### src/rtl/direction_input_conditioner.sv
// direction_input_conditioner
//
// Front end between four raw direction push-buttons and the room FSM.
// Each button has its own channel: a two-flop synchroniser, a debouncer, and
// rising-edge detection on the debounced level. Press events from the four
// channels go through a fixed-priority arbiter (N > S > E > W). At most one
// registered one-cycle direction pulse appears per clock. Events that lose
// arbitration are discarded, and this is flagged on 'dropped'.
//
// Optional feature (macro DIR_REPEAT_EN): a held button auto-repeats every
// REPEAT_CYCLES cycles. Repeat events use the same arbitration as presses.
//
// Parameters
//   DEBOUNCE_CYCLES  cycles a synchronised level must differ from the
//                    debounced level before that level flips (>= 2)
//   REPEAT_CYCLES    auto-repeat interval, used only with DIR_REPEAT_EN (>= 2)
//
// Ports
//   clk                        system clock, all logic on posedge
//   reset                      synchronous active-high reset, clears all state
//   btn_n, btn_s, btn_e, btn_w raw asynchronous buttons, active-high
//   N, S, E, W                 registered one-cycle direction pulses, one-hot-or-zero
//   dropped                    registered pulse: an event was lost to arbitration
//
// Handshake: none. Outputs are fire-and-forget strobes. The consumer must
// sample them on every clock, because nothing holds them or applies backpressure.
module direction_input_conditioner #(
  parameter int DEBOUNCE_CYCLES = 16,
  parameter int REPEAT_CYCLES   = 4096
) (
  input  logic clk,
  input  logic reset,
  input  logic btn_n,
  input  logic btn_s,
  input  logic btn_e,
  input  logic btn_w,
  output logic N,
  output logic S,
  output logic E,
  output logic W,
  output logic dropped
);

  // Elaboration-time parameter sanity checks.
  if (DEBOUNCE_CYCLES < 2) begin : g_bad_debounce
    $error("DEBOUNCE_CYCLES must be >= 2");
  end
  if (REPEAT_CYCLES < 2) begin : g_bad_repeat
    $error("REPEAT_CYCLES must be >= 2");
  end

  localparam int CW = (DEBOUNCE_CYCLES > 1) ? $clog2(DEBOUNCE_CYCLES) : 1;
  localparam logic [CW-1:0] CNT_MAX = CW'(DEBOUNCE_CYCLES - 1);

  // Channel index: 0 = N, 1 = S, 2 = E, 3 = W (bit 0 has the highest priority).
  logic [3:0] raw;
  assign raw = {btn_w, btn_e, btn_s, btn_n};

  logic [3:0]    s1_q, s2_q;
  logic [3:0]    deb_q, deb_d;
  logic [3:0]    deb_prev_q;
  logic [CW-1:0] cnt_q [4];
  logic [CW-1:0] cnt_d [4];

  logic [3:0] press_ev;
  logic [3:0] rep_ev;
  logic [3:0] any_ev;
  logic [3:0] grant;
  logic [3:0] dir_q;
  logic       dropped_q;
  logic       dropped_d;

  // Debounce: progress accumulates only while s2 differs from deb on
  // consecutive cycles. Any cycle of agreement restarts the count, so a
  // one-cycle glitch never flips the level.
  always_comb begin
    deb_d = deb_q;
    for (int i = 0; i < 4; i++) begin
      cnt_d[i] = cnt_q[i];
      if (s2_q[i] == deb_q[i]) begin
        cnt_d[i] = '0;
      end else if (cnt_q[i] == CNT_MAX) begin
        deb_d[i] = s2_q[i];
        cnt_d[i] = '0;
      end else begin
        cnt_d[i] = cnt_q[i] + 1'b1;
      end
    end
  end

  assign press_ev = deb_q & ~deb_prev_q;

`ifdef DIR_REPEAT_EN
  localparam int RW = (REPEAT_CYCLES > 1) ? $clog2(REPEAT_CYCLES) : 1;
  localparam logic [RW-1:0] REP_MAX = RW'(REPEAT_CYCLES - 1);

  logic [RW-1:0] rep_q [4];
  logic [RW-1:0] rep_d [4];

  // The repeat counter is zeroed on the press cycle and while the button is
  // released. It runs only while the debounced level stays high. On each
  // wrap it produces one repeat event, so repeats land every REPEAT_CYCLES
  // after the press pulse.
  always_comb begin
    rep_ev = '0;
    for (int i = 0; i < 4; i++) begin
      rep_d[i] = rep_q[i];
      if (!deb_q[i] || press_ev[i]) begin
        rep_d[i] = '0;
      end else if (rep_q[i] == REP_MAX) begin
        rep_d[i]  = '0;
        rep_ev[i] = 1'b1;
      end else begin
        rep_d[i] = rep_q[i] + 1'b1;
      end
    end
  end

  always_ff @(posedge clk) begin
    for (int i = 0; i < 4; i++) begin
      if (reset) rep_q[i] <= '0;
      else       rep_q[i] <= rep_d[i];
    end
  end
`else
  assign rep_ev = '0;
`endif

  assign any_ev = press_ev | rep_ev;

  // Fixed-priority arbitration: the lowest set bit wins.
  always_comb begin
    grant = 4'b0000;
    if      (any_ev[0]) grant = 4'b0001;
    else if (any_ev[1]) grant = 4'b0010;
    else if (any_ev[2]) grant = 4'b0100;
    else if (any_ev[3]) grant = 4'b1000;
    dropped_d = |(any_ev & ~grant);
  end

  always_ff @(posedge clk) begin
    if (reset) begin
      s1_q       <= '0;
      s2_q       <= '0;
      deb_q      <= '0;
      deb_prev_q <= '0;
      dir_q      <= '0;
      dropped_q  <= 1'b0;
    end else begin
      s1_q       <= raw;
      s2_q       <= s1_q;
      deb_q      <= deb_d;
      deb_prev_q <= deb_q;
      dir_q      <= grant;
      dropped_q  <= dropped_d;
    end
  end

  always_ff @(posedge clk) begin
    for (int i = 0; i < 4; i++) begin
      if (reset) cnt_q[i] <= '0;
      else       cnt_q[i] <= cnt_d[i];
    end
  end

  assign N       = dir_q[0];
  assign S       = dir_q[1];
  assign E       = dir_q[2];
  assign W       = dir_q[3];
  assign dropped = dropped_q;

endmodule
### config.mk
export PLATFORM = asap7
export DESIGN_NAME = direction_input_conditioner
export DESIGN_NICKNAME = d
export VERILOG_FILES = /design/src/rtl/direction_input_conditioner.sv
export SDC_FILE = /design/constraint.sdc
export NUM_CORES = 1
export LEC_CHECK = 0
export BUFFER_PORTS_ARGS = -buffer_cell BUFx2_ASAP7_75t_R
export CAP_MARGIN = 20
export CELL_PAD_IN_SITES_DETAIL_PLACEMENT = 1
export CELL_PAD_IN_SITES_GLOBAL_PLACEMENT = 2
export CORE_UTILIZATION = 38
export CORNER = TC
export CTS_BUF_LIST = BUFx4_ASAP7_75t_R BUFx8_ASAP7_75t_R
export CTS_CLUSTER_DIAMETER = 5
export DETAILED_ROUTE_END_ITERATION = 10
export GPL_ROUTABILITY_DRIVEN = 1
export PLACE_DENSITY = 0.74
export SETUP_SLACK_MARGIN = 40.0
export SLEW_MARGIN = 20
export SYNTH_ARGS = -nofsm -noshare
export SYNTH_HDL_FRONTEND = slang
export SYNTH_SLANG_ARGS = --single-unit
export TNS_END_PERCENT = 100
### constraint.sdc
# times in ps, capacitances in fF
create_clock -name clk -period 165 [get_ports clk]
set_input_delay 16.5 -clock clk [delete_from_list [all_inputs] [get_ports clk]]
set_output_delay 16.5 -clock clk [all_outputs]
set_load 1 [all_outputs]
==> flow_summary_export.csv, run 1 <==
group,metric,value,unit
cts,h-tree-depth,2,
outcome,failed_checks,"setup timing",
floorplan,fp.coreArea,49.7,sq um
critical_path,crit_path_max_incr_delay,57,ps
floorplan,die_y,9.13,microns
floorplan,ios,11,
finish,drive_gt1_share,46.1,%
sta,fin_crit_sh,103,%
global_routing,busiest_layer,"M3",
critical_path,required,210,ps
placement,dp_hpwl,227,microns
sta,holdWs,13.3,ps
detailed_routing,post_drt_wl_per_cell,1.32,microns
critical_path,endpoint_kind,"flop",
synthesis,ys_seq_area_share,55.8,%
global_routing,grtUsageTotal,4.96,%
detailed_routing,drt-vias-per-instance,5.13,
global_routing,grt_pass1_vias,1309,
min_path,hold_path_end,"s1_q[1]",
placement,gp_congestion,0.555,
critical_path,r2r_slack,-5,ps
sta,hold_viol_final,0,
synthesis,synthCells,130,
min_path,hold_class,"input pin to flop",
critical_path,critPathBufInv,1,
detailed_routing,ant_nets,0,
critical_path,critPathLaunchType,"flop",
sta,layout_setup_ws,-4.96,ps
global_routing,grt_pass1_wl,536,microns
sta,setup_viol,4,
synthesis,netlist_area,19.3,sq um
critical_path,r2r-start,"cnt_q[3][2]",
cts,clk_latency,54,ps
floorplan,rows,26,
run,drv_cap,0,
detailed_routing,route.detailed.drc,0,
pwr,p_leak,27.9,nW
cts,clk_pin_slew,21,ps
critical_path,cp_cell_sequence,"OR4x1 > OR3x1 > INVx1 > AO21x2",
global_routing,m2_usage,8.74,%
synthesis,ys_ff_latch,37,
detailed_routing,wl_m2,126,microns
detailed_routing,route.m3.wl,170,microns
cts,clockBufferDepth,2,
sta,grt_setup_unrepaired,"yes",
global_routing,grt_max_degree,15,
finish,most-common-layout-cells,"BUFx3 (39), DFFHQNx1 (37), AND3x1 (18)",
outcome,outcome,"finished, violations left",
detailed_routing,drt_wl_total,321,microns
detailed_routing,via_count,1247,
floorplan,fp.dieArea,83.4,sq um
finish,nFillCells,345,
critical_path,arrival,215,ps
cts,cts_buffers,5,
finish,syn2layout_area_growth,37.7,%
sta,period_needed,170,ps
cts,clock-sinks,37,
global_routing,grt_util_m3,10.9,%
critical_path,r2r-end,"deb_q[3]",
cts,cts_root_buf,"BUFx4",
synthesis,synth_fp_nets,136,
finish,diodes,0,
critical_path,reg2reg_depth,4,
critical_path,crit_family,"simple AND/OR/NAND/NOR gates",
critical_path,worstSetupPathType,"flop to flop",
synthesis,synth_cell_types,17,
sta,fin_tns_setup,-14.0,ps
sta,max-slew-margin-rel,67.4,%
floorplan,initial_core_util,38.9,%
finish,nNetsFinal,197,
sta,finalMaxSlewViolations,0,
finish,layout_commonest_cell,"BUFx3",
synthesis,ys.warnings.count,1,
cts,cts_tree,"built",
critical_path,cpMaxStageDelayCell,"DFFHQNx1",
pwr,vdd_drop_max,3.61,mV
sta,fmax,5.88,GHz
min_path,hold_depth,4,
sta,worstMarginPinSlew,104,ps
detailed_routing,firstDrtPassIters,3,
pwr,power_density,17300,nW/um^2
critical_path,critical_path.max_fanout,2,
detailed_routing,drt_iter0_markers,13,
sta,skew,3.08,ps
finish,utilization,53.6,%
placement,place_ws,-8.39,ps
floorplan,die_w,9.13,microns
global_routing,grt.m4_usage,2.16,%
placement,port_buffers,10,
detailed_routing,route.m4.wl,15,microns
min_path,hp-start,"btn_s",
global_routing,grt-ovfl-total,0,
synthesis,synth.avg_cell_area,0.149,sq um
[worst max path at each step]
stage | startpoint | to | slack (ps) | cells after the start
floorplan | cnt_q[0][0] | deb_q[0] | -14 | 4
global placement | cnt_q[2][2] | deb_q[2] | -4 | 4
detailed placement | cnt_q[2][2] | deb_q[2] | -8 | 4
CTS | cnt_q[2][0] | deb_q[2] | -5 | 4
global route | cnt_q[2][0] | deb_q[2] | -11 | 4
finish | cnt_q[3][2] | deb_q[3] | -5 | 4
[repair_timing]
item / 4_1_cts / 5_1_grt
hold endpoints to repair: 12 / 0
resized for setup: 10 / 2
setup endpoints to repair: 29 / 30
pin swaps: 11 / 8
hold buffers: 9 / 0
setup buffers: 9 / 7
cloned: 0 / 0
[final cells by class]
| class | instances | area [sq um] | share of cell area (%) |
|---|---|---|---|
| clock buffers | 7 | 0.787 | 2.96 |
| inverters | 15 | 0.656 | 2.47 |
| multi-input cells | 76 | 7.99 | 30.0 |
| well taps | 52 | 1.52 | 5.70 |
| repair buffers | 56 | 4.87 | 18.3 |
| flip-flops and latches | 37 | 10.8 | 40.5 |
[synthesized netlist by cell type]
library cell | instances | area share (%)
AND5x1 | 1 | 0.60
NAND2x1 | 7 | 3.2
DFFHQNx1 | 37 | 56
AND3x1 | 18 | 8.2
NOR2x1 | 9 | 4.1
OAI21x1 | 4 | 2.4
AND4x1 | 1 | 0.53
AND2x2 | 10 | 4.5
INVx1 | 15 | 3.4
AO21x2 | 4 | 2.1
OR4x1 | 4 | 2.1
MAJx2 | 1 | 0.68
AOI211x1 | 1 | 0.91
BUFx3 | 1 | 0.45
OR3x1 | 8 | 3.6
BUFx6f | 1 | 0.75
XOR2x2 | 8 | 6.6
[per-stage QoR]
stage                     area [sq um]  total power, mW  std cells
final                             26.6            0.460        243
after global routing              26.6            0.472        243
after CTS                         25.9            0.462        236
after detailed placement          23.3            0.300        211
after global placement            23.3            0.299        211
after floorplan                   19.3            0.292        130
[per-layer routing]
layer	up-vias	part of all wire, %
M7	-	0
M1	543	-
M4	11	4.7
M2	673	39
M6	0	0
M5	0	2.5
M3	20	53
[logic make-up (layout without fill, tap and decap cells)]
| family | Yosys count | after routing | share of synthesized area, % |
|---|---|---|---|
| compound gates | 9 | 9 | 5.43 |
| xor+xnor | 8 | 8 | 6.64 |
| fa+ha+maj | 1 | 1 | 0.679 |
| buf+inv | 17 | 78 | 4.60 |
| flops | 37 | 37 | 55.8 |
| simple gates | 58 | 58 | 26.8 |
[report_power, final]
part | switching, mW | total [mW] | internal (mW) | leakage (nW)
Clock | 0.0793 | 0.165 | 0.0857 | 0.955
Combinational | 0.0110 | 0.0258 | 0.0149 | 18.8
Sequential | 0.00195 | 0.269 | 0.267 | 8.16
Total | 0.0922 | 0.460 | 0.368 | 27.9
[flip-flops by register name, indices dropped and copies added (netlist names)]
name and cells:
s2_q 4, s1_q 4, deb_prev_q 4, deb_q 4, dir_q 4, cnt_q 16, dropped 1
[worst min-delay path, delay by kind of cell]
kind,cells,cell delay [ps]
AND/OR/NAND/NOR,1,18
buffers and inverters,3,48
Note: power is estimated with default switching activity, not from simulation.
==> inputs of run 2 (changes only) <==
--- a/config.mk
+++ b/config.mk
@@ -5,17 +5,16 @@
 export SDC_FILE = /design/constraint.sdc
 export NUM_CORES = 1
 export LEC_CHECK = 0
+export ABC_CLOCK_PERIOD_IN_PS = 165
 export BUFFER_PORTS_ARGS = -buffer_cell BUFx2_ASAP7_75t_R
 export CAP_MARGIN = 20
-export CELL_PAD_IN_SITES_DETAIL_PLACEMENT = 1
-export CELL_PAD_IN_SITES_GLOBAL_PLACEMENT = 2
-export CORE_UTILIZATION = 38
+export CORE_UTILIZATION = 40
 export CORNER = TC
 export CTS_BUF_LIST = BUFx4_ASAP7_75t_R BUFx8_ASAP7_75t_R
 export CTS_CLUSTER_DIAMETER = 5
 export DETAILED_ROUTE_END_ITERATION = 10
 export GPL_ROUTABILITY_DRIVEN = 1
-export PLACE_DENSITY = 0.74
+export PLACE_DENSITY = 0.57
 export SETUP_SLACK_MARGIN = 40.0
 export SLEW_MARGIN = 20
 export SYNTH_ARGS = -nofsm -noshare
==> constraint.sdc (replaced) <==
# times in ps, capacitances in fF
create_clock -name clk -period 165 [get_ports clk]
set_input_delay 16.5 -clock clk [delete_from_list [all_inputs] [get_ports clk]]
set_output_delay 16.5 -clock clk [all_outputs]
set_load 10 [all_outputs]
==> run 2 against run 1 <==
- the flow still finishes with violations (setup timing)
- clock skew shrank 0.31 ps
- design area grew 1.7%
- setup slack gained 2.2 ps
- routed wire length shrank 12%
- clock-buffer cell count shrank 2
- sequential cell count is the same
- combinational power grew 2%
- utilization grew 4.4 points
- cell count grew 1.2%
- die area shrank 3.9%
- clock power shrank 9%
==> flow_summary_export.csv, run 2 (synthesis gave the netlist of run 1 again) <==
group,metric,value,unit
floorplan,ios,11,
finish,drive_gt1_share,46.9,%
placement,gp_congestion,0.483,
sta,fin_crit_sh,102,%
detailed_routing,route.detailed.drc,0,
global_routing,grt-ovfl-total,0,
floorplan,fp.dieArea,80.1,sq um
detailed_routing,ant_nets,0,
global_routing,grt_max_degree,15,
global_routing,grtUsageTotal,5.17,%
critical_path,crit_family,"simple AND/OR/NAND/NOR gates",
critical_path,crit_path_max_incr_delay,56,ps
finish,largest_reg_flops,16,
finish,largest-register,"cnt_q",
floorplan,die_w,8.95,microns
placement,place_area,23.5,sq um
detailed_routing,drt_iter0_markers,16,
cts,cts_buffers,5,
sta,max-slew-margin-rel,72.9,%
critical_path,cp_cell_sequence,"OR4x1 > OR3x1 > INVx1 > AO21x2",
detailed_routing,drt_wl_total,284,microns
floorplan,die_y,8.95,microns
sta,period_needed,168,ps
run,drv_cap,0,
critical_path,required,211,ps
finish,nNetsFinal,201,
finish,syn2layout_area_growth,40.1,%
critical_path,cpMaxStageDelayCell,"DFFHQNx1",
critical_path,critPathBufInv,1,
cts,cts_tree,"built",
sta,finalMaxSlewViolations,0,
critical_path,worstSetupPathType,"flop to flop",
finish,utilization,58.0,%
sta,hold_viol_final,0,
placement,dp_hpwl,196,microns
critical_path,arrival,213,ps
pwr,vdd_drop_max,4.13,mV
outcome,outcome,"finished, violations left",
sta,layout_setup_ws,-2.79,ps
detailed_routing,via_count,1256,
min_path,hold_class,"input pin to flop",
sta,skew,2.77,ps
critical_path,critPathLaunchType,"flop",
floorplan,rows,25,
cts,h-tree-depth,2,
finish,most-common-layout-cells,"DFFHQNx1 (37), BUFx3 (37), AND3x1 (18)",
global_routing,grt_pass1_vias,1298,
detailed_routing,drt-vias-per-instance,5.11,
pwr,power_density,16500,nW/um^2
global_routing,grt_pass1_wl,518,microns
cts,clock-sinks,37,
placement,port_buffers,10,
sta,worstMarginPinSlew,86.7,ps
finish,fin_area,27.1,sq um
sta,fmax,5.96,GHz
cts,clk_latency,54,ps
sta,setup_viol,3,
cts,clockBufferDepth,2,
cts,clk_pin_slew,22,ps
detailed_routing,post_drt_wl_per_cell,1.15,microns
outcome,failed_checks,"setup timing",
detailed_routing,firstDrtPassIters,4,
sta,grt_setup_unrepaired,"yes",
critical_path,critical_path.max_fanout,3,
floorplan,fp.coreArea,46.7,sq um
cts,cts_root_buf,"BUFx4",
finish,diodes,0,
pwr,p_leak,29.5,nW
critical_path,endpoint_kind,"flop",
floorplan,initial_core_util,41.4,%
==> run 2: changes by cell type in the layout (fill, tap and decap cells not counted), sizes merged <==
cell / delta
BUF: +2
INV: +3
==> run 2: metal layers <==
layer | wire length (microns) | vias to the layer above | GRT usage [%]
M6 | 0 | 0 | 0
M1 | - | 552 | -
M3 | 150 | 32 | 10.9
M2 | 111 | 664 | 9.92
M5 | 6 | 0 | 1.92
M7 | 0 | - | 0
M4 | 15 | 8 | 2.36
==> run 2: path summary, 6_finish.rpt <==
path / start / end / slack (ps) / depth (start not counted)
worst min-delay path: reset / s2_q[1] / 12 / 4
worst max-delay path: cnt_q[1][1] / deb_q[1] / -3 / 4
worst min register to register: s1_q[3] / s2_q[3] / 48 / 1
worst max register to register: cnt_q[1][1] / deb_q[1] / -3 / 4
==> run 2: what timing repair did <==
| action | 4_1_cts | 5_1_grt |
|---|---|---|
| gates resized for setup | 19 | 1 |
| hold buffers | 9 | 0 |
| pin swaps | 14 | 9 |
| endpoints found under the hold margin | 13 | 0 |
| setup buffers | 13 | 4 |
| setup endpoints to repair | 30 | 30 |
==> run 2: tightest hold or removal path: cells and delay by family <==
kind	cells	cell delay (ps)
buf+inv	3	52
simple gates	1	11
==> run 2: area by class of cell <==
cell class / count / area (sq um)
clock buffer: 5 / 0.510
clock inverter: 3 / 0.204
fill: 224 / 19.6
inverter: 15 / 0.656
multi-input combinational: 76 / 7.87
sequential: 37 / 10.8
tap: 50 / 1.46
timing repair buffer: 60 / 5.57
==> run 2: through the flow <==
stage / hold slack [ps] / worst slack [ps] / cells / power (mW) / setup TNS [ps]
after floorplan: 22.5 / -13.6 / 130 / 0.292 / -53.9
after global placement: 39.2 / -9.36 / 212 / 0.300 / -15.8
after detailed placement: 39.3 / -15.9 / 212 / 0.300 / -36.6
after CTS: 10.5 / -2.44 / 242 / 0.447 / -3.49
after global routing: 9.58 / -8.12 / 246 / 0.458 / -48.3
final: 11.5 / -2.79 / 246 / 0.446 / -4.29
==> run 2: power by group <==
group | internal (mW) | leakage (nW) | total (mW) | switching [mW]
combinational | 0.0158 | 20.5 | 0.0264 | 0.0106
sequential | 0.267 | 8.16 | 0.269 | 0.00192
clock | 0.0614 | 0.801 | 0.150 | 0.0891
total | 0.344 | 29.5 | 0.446 | 0.102
==> inputs of run 3 (changes only) <==
--- a/config.mk
+++ b/config.mk
@@ -15,7 +15,6 @@
 export DETAILED_ROUTE_END_ITERATION = 10
 export GPL_ROUTABILITY_DRIVEN = 1
 export PLACE_DENSITY = 0.57
-export SETUP_SLACK_MARGIN = 40.0
 export SLEW_MARGIN = 20
 export SYNTH_ARGS = -nofsm -noshare
 export SYNTH_HDL_FRONTEND = slang
==> run 3 against run 2 <==
- the run still ends with setup timing unresolved
- setup slack got worse by 0.12 ps
- largest cell class unchanged
- design area fell by 2.3%
- combinational power fell by 7%
- register-to-register slack about the same
- fmax about the same
- clock power is 11% higher
- routed wire length decreased by 5.6%
- highest routed layer unchanged
- via count down 1.9%
==> flow_summary_export.csv, run 3 (synthesis gave the netlist of run 1 again) <==
group,metric,value,unit
outcome,outcome,"finished, violations left",
outcome,failed_checks,"setup timing",
sta,fin_crit_sh,102,%
detailed_routing,drt_wl_total,268,microns
cts,cts_root_buf,"BUFx4",
critical_path,critPathBufInv,1,
sta,layout_setup_ws,-2.91,ps
critical_path,endpoint_kind,"flop",
global_routing,grtUsageTotal,4.60,%
critical_path,required,210,ps
detailed_routing,drt-vias-per-instance,5.11,
finish,fin_area,26.4,sq um
finish,largest_reg_flops,16,
finish,multi_input_area,7.70,sq um
critical_path,reg2reg_depth,4,
floorplan,die_y,8.95,microns
placement,place_area,23.3,sq um
critical_path,critical_path.max_fanout,3,
finish,most-common-layout-cells,"DFFHQNx1 (37), BUFx3 (36), AND3x1 (18)",
sta,finalMaxSlewViolations,0,
cts,h-tree-depth,2,
pwr,p_total,0.460,mW
min_path,hp-start,"reset",
critical_path,arrival,213,ps
placement,place_ws,-5.01,ps
placement,gp_congestion,0.486,
placement,placed_cells,211,
detailed_routing,post_drt_wl_per_cell,1.11,microns
critical_path,crit_family,"simple AND/OR/NAND/NOR gates",
floorplan,rows,25,
critical_path,cpMaxStageDelayCell,"DFFHQNx1",
finish,register_area,10.8,sq um
detailed_routing,route.detailed.drc,0,
floorplan,fp.dieArea,80.1,sq um
run,drv_cap,0,
floorplan,die_w,8.95,microns
sta,period_needed,168,ps
sta,max-slew-margin-rel,88.5,%
floorplan,initial_core_util,41.4,%
finish,nNetsFinal,197,
pwr,power_density,17400,nW/um^2
sta,setup_viol,6,
finish,final_cells,241,
critical_path,worstSetupPathType,"flop to flop",
global_routing,grt_pass1_wl,461,microns
cts,clk_latency,54,ps
critical_path,r2r-start,"cnt_q[2][1]",
detailed_routing,via_count,1232,
finish,diodes,0,
detailed_routing,ant_nets,0,
cts,clockBufferDepth,2,
cts,clock-sinks,37,
critical_path,path_depth,4,
finish,layout_commonest_cell,"DFFHQNx1",
sta,worstMarginPinSlew,36.8,ps
cts,cts_tree,"built",
pwr,p_leak,28.0,nW
critical_path,cp_cell_sequence,"OR4x1 > OR3x1 > INVx1 > AO21x2",
sta,grt_setup_unrepaired,"yes",
cts,cts_buffers,5,
critical_path,cp-startpoint,"cnt_q[2][1]",
global_routing,grt_max_degree,15,
critical_path,crit_path_max_incr_delay,56,ps
floorplan,ios,11,
cts,clk_pin_slew,21,ps
finish,syn2layout_area_growth,36.8,%
global_routing,grt_pass1_vias,1232,
min_path,hold_class,"input pin to flop",
finish,largest-register,"cnt_q",
critical_path,critPathLaunchType,"flop",
finish,nFillCells,243,
global_routing,grt-ovfl-total,0,
finish,drive_gt1_share,45.0,%
placement,port_buffers,10,
floorplan,fp.coreArea,46.7,sq um
detailed_routing,firstDrtPassIters,2,
min_path,hold_depth,4,
placement,dp_hpwl,193,microns
detailed_routing,drt_iter0_markers,7,
sta,fmax,5.96,GHz
pwr,vdd_drop_max,4.05,mV
sta,skew,2.51,ps
sta,hold_viol_final,0,
## run 3: worst reg2reg max path: stages (launching register included)
cell and delay, ps:
DFFHQNx1 56, OR4x1 48, OR3x1 31, INVx1 9
AO21x2 16
## run 3: final timing paths
path	to	slack, ps
worst min register to register	s2_q[2]	49
worst max-delay path	deb_q[2]	-3
worst max register to register	deb_q[2]	-3
worst min-delay path	s2_q[2]	10
## run 3: final cells by class
class / count / area share (%)
inverters: 15 / 2.48
clock buffers: 7 / 2.98
multi-input cells: 76 / 29.1
repair buffers: 56 / 19.1
flip-flops and latches: 37 / 40.8
well taps: 50 / 5.52
## run 3: report_power, final
part | total, mW | internal, mW | switching, mW | leakage, nW
clock | 0.166 | 0.0857 | 0.0806 | 0.955
sequential | 0.269 | 0.267 | 0.00185 | 8.16
combinational | 0.0246 | 0.0147 | 0.00984 | 18.9
total | 0.460 | 0.368 | 0.0923 | 28.0
## run 3: timing repair
item	4_1_cts	5_1_grt
setup buffers	3	11
hold buffers	9	0
hold endpoints to repair	12	0
setup endpoints to repair	11	18
pin swaps	7	4
gates resized for setup	5	11
## run 3: through the flow
stage | hold WS [ps] | TNS [ps] | util [%]
final | 10.1 | -5.35 | 56.7
after global routing | 10.2 | -38.9 | 56.7
after CTS | 10.2 | -2.72 | 53.8
after detailed placement | 39.4 | -36.3 | 50.0
after global placement | 39.2 | -13.3 | 50.0
after floorplan | 22.5 | -53.9 | -
## run 3: metal layers
layer	wire length, microns	vias to the layer above	GRT usage, %
M6	0	0	0
M5	7	0	2.47
M4	17	8	2.05
M1	-	543	-
M7	0	-	0
M2	113	636	8.73
M3	129	45	9.28
